### config.mk
export PLATFORM = ihp-sg13g2
export DESIGN_NAME = chunked_adder
export DESIGN_NICKNAME = d
export VERILOG_FILES = /design/src/rtl/chunked_adder.sv
export SDC_FILE = /design/constraint.sdc
export NUM_CORES = 1
export LEC_CHECK = 0
export BUFFER_PORTS_ARGS = -buffer_cell sg13g2_buf_2
export CAP_MARGIN = 25
export CORE_ASPECT_RATIO = 0.9
export CORE_MARGIN = 20
export CORE_UTILIZATION = 44
export DETAILED_ROUTE_END_ITERATION = 10
export GPL_ROUTABILITY_DRIVEN = 1
export PLACE_DENSITY = 0.67
export SLEW_MARGIN = 20
export SYNTH_ARGS = -nofsm -noshare
export SYNTH_HDL_FRONTEND = slang
export SYNTH_SLANG_ARGS = --single-unit
### constraint.sdc
create_clock -name clk -period 2.7 [get_ports clk]
set_input_delay 0.135 -clock clk [delete_from_list [all_inputs] [get_ports clk]]
set_output_delay 0.135 -clock clk [all_outputs]
set_load 0.1 [all_outputs]
### src/rtl/chunked_adder.sv
// chunked_adder: multi-cycle adder, CHUNK bits per clock from the LSB, with start/busy/done handshake.
// Define CHUNKED_ADDER_SUBTRACT_EN to add the sub input (a + ~b + cin).
module chunked_adder #(
    parameter int WIDTH = 16,
    parameter int CHUNK = 4
) (
    input  logic             clk,
    input  logic             rst_n,
    input  logic             start,
    input  logic [WIDTH-1:0] a,
    input  logic [WIDTH-1:0] b,
    input  logic             cin,
`ifdef CHUNKED_ADDER_SUBTRACT_EN
    input  logic             sub,
`endif
    output logic             busy,
    output logic             done,
    output logic [WIDTH-1:0] sum,
    output logic             cout,
    output logic             overflow
);
    localparam int NCHUNK = WIDTH / CHUNK;
    localparam int IW = NCHUNK > 1 ? $clog2(NCHUNK) : 1;

    typedef enum logic [1:0] {IDLE, RUN, DONE} state_t;

    state_t           state_q, state_d;
    logic [WIDTH-1:0] a_q, a_d, b_q, b_d, shadow_q, shadow_d, sum_q, sum_d;
    logic             carry_q, carry_d, cout_q, cout_d, ovf_q, ovf_d;
    logic [IW-1:0]    idx_q, idx_d;
    logic [WIDTH-1:0] b_in;
    logic [CHUNK-1:0] ca, cb, psum;
    logic             c_out;

    always_comb begin
        b_in = b;
`ifdef CHUNKED_ADDER_SUBTRACT_EN
        b_in = sub ? ~b : b;
`endif
        ca = a_q[idx_q*CHUNK +: CHUNK];
        cb = b_q[idx_q*CHUNK +: CHUNK];
        {c_out, psum} = {1'b0, ca} + {1'b0, cb} + {{CHUNK{1'b0}}, carry_q};
        state_d  = state_q == DONE ? IDLE : state_q;
        a_d      = a_q;
        b_d      = b_q;
        carry_d  = carry_q;
        idx_d    = idx_q;
        shadow_d = shadow_q;
        sum_d    = sum_q;
        cout_d   = cout_q;
        ovf_d    = ovf_q;
        if (state_q == RUN) begin
            shadow_d[idx_q*CHUNK +: CHUNK] = psum;
            carry_d = c_out;
            idx_d   = idx_q + 1'b1;
            if (idx_q == IW'(NCHUNK - 1)) begin
                sum_d   = shadow_d;
                cout_d  = c_out;
                // carry into the MSB is recovered from the MSB sum bit
                ovf_d   = (ca[CHUNK-1] ^ cb[CHUNK-1] ^ psum[CHUNK-1]) ^ c_out;
                state_d = DONE;
            end
        end
        if (state_q != RUN && start) begin
            a_d     = a;
            b_d     = b_in;
            carry_d = cin;
            idx_d   = '0;
            state_d = RUN;
        end
    end

    always_ff @(posedge clk or negedge rst_n) begin
        if (!rst_n) begin
            state_q  <= IDLE;
            a_q      <= '0;
            b_q      <= '0;
            carry_q  <= 1'b0;
            idx_q    <= '0;
            shadow_q <= '0;
            sum_q    <= '0;
            cout_q   <= 1'b0;
            ovf_q    <= 1'b0;
        end else begin
            state_q  <= state_d;
            a_q      <= a_d;
            b_q      <= b_d;
            carry_q  <= carry_d;
            idx_q    <= idx_d;
            shadow_q <= shadow_d;
            sum_q    <= sum_d;
            cout_q   <= cout_d;
            ovf_q    <= ovf_d;
        end
    end

    assign busy     = state_q == RUN;
    assign done     = state_q == DONE;
    assign sum      = sum_q;
    assign cout     = cout_q;
    assign overflow = ovf_q;
endmodule
Yosys cells after proc, flatten, opt, wreduce, memory -nomap -nowiden. Cells that the tools add are included.

Add/subtract/negate cells: 4. Equality and inequality tests: 4. Shift-type cells: 4. Muxes and demuxes: 9. Bitwise gates (word level): 3. Reductions and logical operators: 3.

Operator list (count): $neg 4->34 (1); $shift 4x34->16 const A (1); $shiftx 4x34->16 (1); $shiftx 16x5->4 (2); $bwmux 16 (1); $mux 2 (6); $add 4x4->5 (1); $add 5x1->5 (1); $eq 2x2->1 const B (2); $xor 1x1->1 (3); $add 2x1->2 const B (1); $eq 2x1->1 const B (1); $mux 1 (2); $ne 2x1->1 const B (1); $reduce_and 2->1 (1); $reduce_bool 2->1 (1); $logic_and 1x1->1 (1).

Register bits: 71. Input bits: 36. Output and inout bits: 20. Logic and storage cells: 36.

Logic depth before layout (Yosys ltp). Gate-level depths: netlist of run 1.

Depth in word-level cells: 5. Depth in mapped cells: 8. Mapped depth without buffers: 5.

Worst setup path before layout of run 1. Ideal clock, no wire load.

Kind: reg-to-reg. Start point: register idx_q[1]. End point: register shadow_q[11]. Arrival: 1.125 ns. Setup slack: 1.449 ns. Cell stages (with the launch flop): 8. Buffers on the path: 2. Period minus slack after synthesis: 1.251 ns. Cells stage by stage: dfrbpq_1 buf_16 buf_16 mux4_1 xor2_1 nand4_1 a21oi_1 nor3_1.

Longest elaborated chain between the ends: 5.

RTL lines: start, declared (line 30) `logic [IW-1:0] idx_q, idx_d;`; start signal, assigned (line 89) `idx_q <= idx_d;`; $shiftx 16x5->4 (on tied branches) (line 40, 41); $add 4x4->5 (line 42) `{c_out, psum} = {1'b0, ca} + {1'b0, cb} + {{CHUNK{1'b0}}, carry_q};`; $add 5x1->5 (line 42); $shiftx 4x34->16 (line 53) `shadow_d[idx_q*CHUNK +: CHUNK] = psum;`; $bwmux 16 * (line 53); end signal, assigned (line 90) `shadow_q <= shadow_d;`; end, declared (line 28) `logic [WIDTH-1:0] a_q, a_d, b_q, b_d, shadow_q, shadow_d, sum_q, sum_d;`.

Mark *: on every way between the ends. The rest lies on a longest branch, timed or not. A chain may end at the register's enable or synchronous reset.

Worst setup path in the final report of run 1.
Start point: register idx_q[1]. End point: register shadow_q[3].

Same word-level chain as after synthesis.

==> results summary, run 1 <==
The number of buffers and inverters on the critical path came out at 1. The residual DRC count is 0. Compared with the post-synthesis result, the final layout area differs by 26.99%. The average vias per placed instance came out at 5.871.

In this run the clock root is driven by a sg13g2_buf_4. The number of buffers inserted by port buffering is 55. Setup repair after global routing left no endpoint under its margin. Sorting the synthesized cells by area gives the leading types as sg13g2_dfrbpq_1 (59%), sg13g2_mux2_1 (17%), sg13g2_mux4_1 (5.5%), sg13g2_buf_16 (1.6%), sg13g2_nand3_1 (1.6%). The floorplan core area is 12050 um^2.

The pin count of the biggest net entering global routing came out at 17. The number of nets produced by synthesis came out at 271. The die covers 23300 um^2. The TritonCTS clock tree is done. The share of layout cells above drive strength 1 is 0.2033. The average cell area after synthesis is 23.74 um^2. Walking the worst path, the cells encountered are buf_1 > mux4_1 > o21ai_1 > a221oi_1 > nor4_1 > nor3_1. After detailed routing, the average wire length per cell comes to between 20 and 30 um. The standard-cell row count is 27. The number of buffers added by the clock tree synthesis step came out at 17.

The total global-route track usage came out at 0.05983. The class of the tightest hold or removal check is in -> reg. The clock-pin slew of the registers on the worst-case setup and hold paths came out at roughly 0.03 ns. The tool flagged a number of max-cap violations equal to 0. In this run the count of I/O pins placed on the die edge is 56. The time the worst path needs with I/O delays and setup is 1.745 ns.

The synthesized design contains 67 register bits. The critical path in this run is classified as reg -> reg. Data on the critical path is required at its endpoint by a little under 3 ns.

The detailed placement HPWL is 7343 um. The weighted congestion at the end of routability-driven global placement came out at between 0.5 and 0.6. The number of endpoints failing setup at the final stage is 0. The worst stage delay on the critical path came out at 0.47 ns. The via count of the routed design is ~2.1k. From left edge to right edge, the die measures 158.7 um. The clock reaches the later pin of the worst-skew pair after 0.33 ns.

The number of nets at the end of the flow came out at 389. Of the available clock period, the critical path in the final layout requires 0.6462. sg13g2_dfrbpq_1 takes more of the synthesized area than any other cell. The number of max-fanout violations in the final report came out at 1. The number of max-slew violations in the final report is 0.

The initial antenna violation count is 0. For this run, the number of Yosys warnings is 1. The final reports fail on fanout limit. The critical path data arrival time is about 2.0 ns. The fraction of the yosys area taken by sequential cells is 0.5883.

The total of cells resized after clock tree synthesis is 0. In the layout the commonest cells are sg13g2_dfrbpq_1 (67), sg13g2_buf_2 (55), sg13g2_mux2_1 (51). The family with the most delay on the worst path is compound AO/OA/AOI/OAI gates.

The total number of tap cells is 0. The maximum count of clock buffers along a single path is 2. The worst-case clock skew is 0.003958 ns. The final antenna diode count is 0.

The worst max-slew margin expressed relative to the limit came out at 0.7900. The final hold slack is 0.1260 ns. The die span in y came out at 146.8 um. The sequential cell area came out at 3282 um^2.

In this run the number of H-tree levels came out at 4. The final sum of negative setup slack is 0 ns. The multi-input logic area came out at 2096 um^2. The synthesized area is roughly 5600 um^2. The detail route stage leaves a number of antenna-violating nets equal to 0. The count of routing violations after the opening detailed-route iteration is 79. The number of global-route vias before repair is 2346. For this configuration, the core starts out at a cell density of 0.4630. The clock net sink count came out at 67.

The fmax came out at 573.1 MHz. The number of hold violations in the final report is 0. STA classifies the critical path startpoint as a flip-flop. The peak fanout along the critical path came out at 8. The length of the first detailed-routing pass in iterations came out at 4.

Leaving out fill and tap cells, the most frequent cell in the layout is sg13g2_dfrbpq_1. The run finished, with violations left. The actual slew at the worst max-slew pin is 0.5266 ns. The number of instances in the synthesized netlist is 235. The most used flip-flop cell after synthesis is sg13g2_dfrbpq_1. The number of filler cells placed in the layout is 604.

After global routing the overflow that remains totals 0. The share of synthesized area in the top cell type comes to 0.5883. The sort of element at the end of the critical path is a flip-flop.

The number of buffers inserted to repair setup after CTS is 0. The number of distinct standard cells referenced by the synthesized netlist is 27. The first-pass GRT wire length came out at 15560 um. The routed wire length came out at 9770 um.

The critical path's slowest cell is sg13g2_a221oi_1.
==> cells in the mapped netlist (all sizes together), types with 3 or more instances <==
master / number
a21o: 5
a21oi: 9
buf: 11
dfrbpq: 67
inv: 7
mux2: 51
mux4: 8
nand2: 13
nand2b: 4
nand3: 10
nand4: 3
nor2: 13
nor3: 5
nor4: 4
o21ai: 10
or2: 3
xnor2: 6
==> timing repair <==
item | 4_1_cts | 5_1_grt
hold endpoints to repair | 37 | 0
endpoints found under the setup margin | 0 | 0
hold buffers | 34 | 0
==> state kept, by name (all words and copies together), names as in the netlist <==
signal    cells
shadow_q     12
carry_q       1
a_q          16
idx_q         2
overflow      1
sum          16
b_q          16
cout          1
state_q       2
==> path summary, 6_finish.rpt <==
check                      slack, ns  depth (start not counted)   startpoint     endpoint
setup reg to reg                0.96                          6     idx_q[1]  shadow_q[3]
hold / removal                  0.13                          5          cin      carry_q
max in group asynchronous       1.61                          5        rst_n      carry_q
hold reg to reg                 0.28                          2  shadow_q[2]  shadow_q[2]
setup / recovery                0.96                          6     idx_q[1]  shadow_q[3]
min in group asynchronous       0.37                          2        rst_n       a_q[4]
==> worst min-delay path: cells and delay by family <==
family	cells	cell delay, ns
compound gates	2	0.10
buf+inv	1	0.06
simple gates	2	0.13
==> per-stage QoR <==
step | cell area, um^2 | utilization | cells | worst slack (ns)
after CTS | 7085 | 0.5879 | 364 | 0.9655
after global routing | 7085 | 0.5879 | 364 | 0.8443
final | 7085 | 0.5879 | 364 | 0.9552
after detailed placement | 6067 | 0.5035 | 300 | 0.9861
after floorplan | 5579 | - | 235 | 1.449
after global placement | 6067 | 0.5035 | 300 | 1.040
==> cells by family after synthesis <==
kind of cell | count (synthesis) | share of synthesized area
DFF | 67 | 0.5883
and+or+nand+nor | 58 | 0.09008
AOI/OAI and AO/OA | 26 | 0.04682
buffers and inverters | 18 | 0.03610
xor gates and xnor gates | 7 | 0.01821
muxes | 59 | 0.2205
==> final cells by class <==
class,count,share of cell area
clock inverter,13,0.009987
sequential,67,0.4633
clock buffer,17,0.05531
multi-input combinational,150,0.2958
inverter,7,0.005378
timing repair buffer,110,0.1703
==> routing by layer <==
metal   up-vias  wire (um)  track usage
Metal4        0        148            0
Metal2      959       5125       0.1458
Metal1     1154          -            -
Metal5        -          0            0
Metal3       24       4496      0.09926
Power of run 1 is not shown: default switching activity piles up to over one toggle a cycle in this logic, so the estimate is an artifact.
==> inputs of run 2 (changes only) <==
- PLACE_DENSITY: 0.67 -> 0.69
- clock period: 2.7 -> 1.47 ns (I/O delays scaled with it)
==> run 2 against run 1 <==
The run still ends with fanout limit unresolved. Worst setup slack got worse by 0.88 ns. Utilization increased by 1.1 points. Cell area increased by 1.8%. Cell count increased by 3.8%. Via count increased by 1.7%. Count of clock-buffer cells in the layout unchanged. Largest cell class unchanged.
==> results summary, run 2 (synthesis gave the netlist of run 1 again) <==
OpenSTA, run right after detailed placement, puts the worst setup slack at between 0.006 and 0.007 ns. The clock latency at the later pin of the worst-skew pair is around 0.34 ns. The critical path data arrival time came out at 1.61 ns. The length of the first detailed-routing pass in iterations is 4. The clock-pin slew of the registers on the worst-case setup and hold paths came out at roughly 0.03 ns.

The worst-case clock skew came out at 0.01156 ns. The total global-route track usage is 0.05869. The tool flagged a number of max-cap violations equal to 0. Timing would allow up to 715.9 MHz. The final antenna diode count came out at 0. The number of filler cells placed in the layout is 571. The initial utilization of the core area, before any placement, comes to 0.4630.

The critical path in this run is classified as reg -> reg. Along the worst path, the maximum fanout reaches 8. The flow inserted 0 tap cells. The maximum count of clock buffers along a single path is 2. STA classifies the critical path endpoint as a flip-flop.

The average vias per placed instance came out at 5.749. The global-route congestion overflow total is 0. For this block, wires on Metal2 add up to slightly above 5000 um. The actual slew at the worst max-slew pin is 0.2459 ns. The number of nets at the end of the flow is 403. The via count of the routed design is 2173. The initial antenna violation count came to 0.

The worst max-slew margin expressed relative to the limit is 0.9019. The number of I/O pins is between 50 and 60. The critical path data required time is 1.69 ns. The count of cells in the finished layout, fillers not included, comes to 378. Setup repair after global routing left no endpoint under its margin. The standard-cell row count came out at 27. In this run the worst hold path is classified as in -> reg. The residual DRC count is 0. The number of endpoints failing setup at the final stage is 0. The floorplan step set the die width to 158.7 um.

The number of hold violations in the final report is 0. The share of the cycle needed by the critical path after routing is 0.9503. The number of max-slew violations in the final report is 0. After layout, the minimum clock period comes to 1.397 ns.

TritonCTS built the clock tree. The routed wire length is 9669 um. The share of layout cells above drive strength 1 is 0.2143. Clock tree synthesis selected as its root buffer the cell sg13g2_buf_4.

Leaving out fill and tap cells, the most frequent cell in the layout is sg13g2_dfrbpq_1. In this run the cell area measured after placement is 6183 um^2. The average routed wire per standard cell is between 20 and 30 um.

The overall die area is ~23000 um^2. The number of buffers added by the clock tree synthesis step is 17. The number of placed cells counting well taps came out at between 300 and 400. The final non-filler cell area came out at around 7000 um^2. The pin count of the biggest net entering global routing is 17. The setup slack after layout is 0.07312 ns. The Metal3 wirelength from detailed routing came out at 4466 um. The sum of Metal4 wire segment lengths after detailed routing is 49 um. The floorplan core area came out at approximately 12000 um^2. The run finished, with violations left. The type of origin of the critical path is a flip-flop. The maximum level of the CTS H-tree came out at 4. The residual antenna-violating net count after detailed routing is 0. For the final routed database, the setup TNS stands at 0 ns.

Detailed placement finished with a half-perimeter wire length of 7223 um. The flop-to-flop setup slack came out at roughly 0.073 ns. The clock net sink count came out at 67. The first global-routing pass estimated 15330 um of wire. The number of max-fanout violations in the final report is 1.

In the layout the commonest cells are sg13g2_dfrbpq_1 (66), sg13g2_buf_2 (60), sg13g2_mux2_1 (51). The weighted congestion at the end of routability-driven global placement came out at 0.5138. The checks that failed: fanout limit.

The number of global-route vias before repair came to 2386. The number of buffers inserted by port buffering is 55. The signed area change from the synthesized netlist to the final layout came out at 29.30%.

Measured along the y axis, the die boundary spans between 100 and 150 um. The count of routing violations after the opening detailed-route iteration came out at 96.
run 2: critical path: stages (launching register included):
cell             delay (ns)
sg13g2_dfrbpq_1        0.26
sg13g2_mux4_1          0.31
sg13g2_o21ai_1         0.20
sg13g2_a221oi_1        0.13
sg13g2_buf_2           0.14
sg13g2_nor4_1          0.16
sg13g2_nor3_1          0.08
run 2: final timing paths:
path | startpoint | end | cells past startpoint
setup / recovery | idx_q[0] | shadow_q[3] | 6
hold / removal | cin | carry_q | 5
setup reg to reg | idx_q[0] | shadow_q[3] | 6
hold reg to reg | shadow_q[10] | shadow_q[10] | 2
max in group asynchronous | rst_n | b_q[7] | 4
min in group asynchronous | rst_n | sum[15] | 2
run 2: routing by layer:
layer / track usage / up-vias / part of all wire
Metal5: 0 / - / 0
Metal2: 0.1407 / 972 / 0.53
Metal4: 0 / 0 / 0.0051
Metal3: 0.09912 / 17 / 0.46
Metal1: - / 1184 / -
run 2: per-stage QoR:
stage | util | hold slack [ns]
6_report | 0.5986 | 0.05435
5_1_grt | 0.5986 | 0.08913
4_1_cts | 0.5977 | 0.03703
2_1_floorplan | - | 0.1546
3_3_place_gp | 0.5131 | 0.2652
3_5_place_dp | 0.5131 | 0.2665
run 2: final cells by class:
class | count | area, um^2 | share of cell area
multi-input combinational | 150 | 2096 | 0.2905
sequential | 67 | 3284 | 0.4552
clock inverter | 13 | 70.76 | 0.009809
inverter | 7 | 38.10 | 0.005282
timing repair buffer | 124 | 1334 | 0.1849
clock buffer | 17 | 391.9 | 0.05433
run 2: repair_timing:
| action | 4_1_cts | 5_1_grt |
|---|---|---|
| pin swaps | 0 | 1 |
| hold endpoints to repair | 36 | 0 |
| gates resized for setup | 1 | 1 |
| setup buffers | 0 | 1 |
| setup endpoints to repair | 3 | 5 |
| hold buffers | 34 | 0 |
Power of run 2 is left out for the same reason.
==> inputs of run 3 (changes only) <==
- BUFFER_PORTS_ARGS: -buffer_cell sg13g2_buf_2 -> default
- DONT_BUFFER_PORTS: default -> 1
- PLACE_DENSITY: 0.69 -> default
==> run 3 against run 2 <==
The flow still finishes with violations (fanout limit). Cell count fell by 12%. First-iteration DRC count down 29%. Worst hold slack improved by 0.016 ns. Via count fell by 7.4%. Critical path depth up 1. Die area stayed put. Count of clock-buffer cells in the layout unchanged. Sequential cell count stayed put. Non-clock buffer count fell by 45. Worst setup slack improved by 0.017 ns. Utilization down 3.1 points. Critical endpoint is now shadow_q[11].
==> results summary, run 3 (synthesis gave the netlist of run 1 again) <==
Setup repair after global routing left no endpoint under its margin. The flow ran to the end, but the final reports show violations. In this run the horizontal extent of the chip is between 150 and 200 um.

The CTS root buffer is sg13g2_buf_4. The worst max-slew margin expressed relative to the limit is 0.8268. The path class of the tightest hold or removal check is in -> reg. The critical path goes through buf_8 > mux4_1 > a22oi_1 > a221oi_1 > buf_1 > nor4_1 > nor3_1.

The initial utilization of the core area, before any placement, comes to 0.4630. The clock net sink count came out at 67. The number of nets at the end of the flow is 358. The terminating pin of the worst hold path is b_q[13]. The critical path's slowest cell is sg13g2_mux4_1. The final antenna diode count came out at 0. The pin count of the biggest net entering global routing is 68.

The via count of the routed design is around 2k. The non-filler instance count after layout is 333. The fmax came out at roughly 720 MHz. The floorplan core area is ~12000 um^2.

The clock-pin slew of the registers on the worst-case setup and hold paths is 0.03 ns. The critical path in this run is classified as reg -> reg. The overall die area came out at between 20000 and 25000 um^2.

The worst setup path is launched from a flip-flop. For this run, the slowest stage of the critical path takes between 0.2 and 0.3 ns. The clock latency at the later pin of the worst-skew pair is 0.33 ns.

The weighted congestion at the end of routability-driven global placement came out at 0.5140. The floorplan has 27 rows. The number of max-fanout violations in the final report is 2. The sum of Metal4 wire segment lengths after detailed routing is 68 um. Buffers placed on the I/O ports in this run total 0. The final sum of negative setup slack is 0 ns.

The first global-routing pass estimated 14280 um of wire. In the final routing, the length of wire on Metal2 measures 4860 um. The cell area after placement came out at 5717 um^2. Of the cells placed in the final design, the portion with a size suffix greater than 1 is 0.07508. The flop-to-flop setup slack is around 0.09 ns. The routed design has 9241 um of wire. The peak fanout along the critical path came out at 8. The number of hold violations in the final report is 0. The number of filler cells placed in the layout is 588. Setup violations remaining at the end of the flow were counted as 0.

The total number of tap cells is 0. The startpoint identified for the worst register-to-register timing path is idx_q[1]. Dividing the final minimum period by the clock period gives 0.9387. The signed area change from the synthesized netlist to the final layout came out at 22.54%. The residual antenna-violating net count after detailed routing is 0. The Metal3 wirelength from detailed routing came out at 4312 um. Dividing the detail-routed wire length by the instance count gives 27.75 um. For the finished layout, the period the worst path requires is 1.380 ns. The average vias per placed instance came out at 6.045. The number of global-route vias before repair is approximately 2.1k. For the worst flop-to-flop path, the logic depth is 7.

The detailed placement HPWL came out at 6528 um. The total global-route track usage came out at 0.05560. The worst-case clock skew came out at ~0.0037 ns. TritonCTS built the clock tree. The number of I/O pins is 56. In the layout the commonest cells are sg13g2_dfrbpq_1 (66), sg13g2_mux2_1 (51), sg13g2_buf_1 (39). The critical path data arrival time came out at 1.59 ns. The number of placed cells counting well taps came out at 263. In this run the critical register-to-register path is captured at shadow_q[11]. In this run the most critical hold path is launched from start.

The actual slew at the worst max-slew pin came out at between 0.4 and 0.5 ns. The initial antenna violation count came out at 0. The final non-filler cell area is 6837 um^2. The die span in y is between 100 and 150 um. In the routed design, unresolved DRC markers number 0.

Leaving out fill and tap cells, the most frequent cell in the layout is sg13g2_dfrbpq_1. The number of max-slew violations in the final report is 0. The count of routing violations after the opening detailed-route iteration came out at between 60 and 70. The final reports fail on fanout limit. Data on the critical path is required at its endpoint by ~1.7 ns. The maximum count of clock buffers along a single path came out at 2.

The number of maximum-capacitance violations is 0. The worst hold path stage count came out at 2. The global-route congestion overflow total is 0.

The number of buffers added by the clock tree synthesis step is 17. The worst setup path is captured at a flip-flop. The H-tree was split into 4 levels. The length of the first detailed-routing pass in iterations came out at 4.
==> run 3: cell count changes in the layout (fill, tap and decap cells not counted) <==
cell                  delta
sg13g2_buf_4             +1
sg13g2_buf_1            +10
sg13g2_buf_16            +1
sg13g2_dlygate4sd3_1     +1
sg13g2_buf_2            -58
==> run 3: layer usage <==
layer / global-route usage / part of all wire
Metal3: 0.09102 / 0.47
Metal2: 0.1371 / 0.53
Metal5: 0 / 0
Metal4: 0 / 0.0074
==> run 3: through the flow <==
stage / setup slack [ns] / hold slack [ns] / utilization
floorplan: 0.2192 / 0.1546 / -
global placement: 0.07690 / 0.1584 / 0.4744
detailed placement: 0.01280 / 0.1657 / 0.4744
CTS: 0.002149 / -0.1450 / 0.5589
global route: 0.01070 / 0.08398 / 0.5673
finish: 0.09015 / 0.06992 / 0.5673
==> run 3: worst max-delay path by stage <==
stage	from	endpoint	slack (ns)	cells after the start
2_1_floorplan	idx_q[1]	shadow_q[11]	0.22	7
3_3_place_gp	idx_q[0]	sum[14]	0.08	5
3_5_place_dp	idx_q[0]	shadow_q[6]	0.01	5
4_1_cts	idx_q[0]	shadow_q[6]	0.002	5
5_1_grt	idx_q[1]	shadow_q[11]	0.01	7
6_report	idx_q[1]	shadow_q[11]	0.09	7
==> run 3: critical path: cells and delay by family, from the launching register on <==
| kind | cells | cell delay (ns) |
|---|---|---|
| buffers and inverters | 2 | 0.28 |
| muxes | 1 | 0.28 |
| and+or+nand+nor | 2 | 0.26 |
| AOI/OAI and AO/OA | 2 | 0.24 |
| DFF | 1 | 0.20 |
==> run 3: repair_timing <==
action / in CTS / in global routing
resized for setup: 0 / 2
pin swaps: 1 / 2
hold buffers: 34 / 2
setup buffers: 0 / 4
hold endpoints to repair: 104 / 67
setup endpoints to repair: 1 / 14
==> run 3: cell type report <==
type,instances,area (um^2),area share
Sequential cell,67,3284,0.4804
Timing Repair Buffer,79,956.2,0.1399
Clock buffer,17,391.9,0.05732
Clock inverter,13,70.76,0.01035
Inverter,7,38.10,0.005573
Multi-Input combinational cell,150,2096,0.3065
Power of run 3 is left out for the same reason.
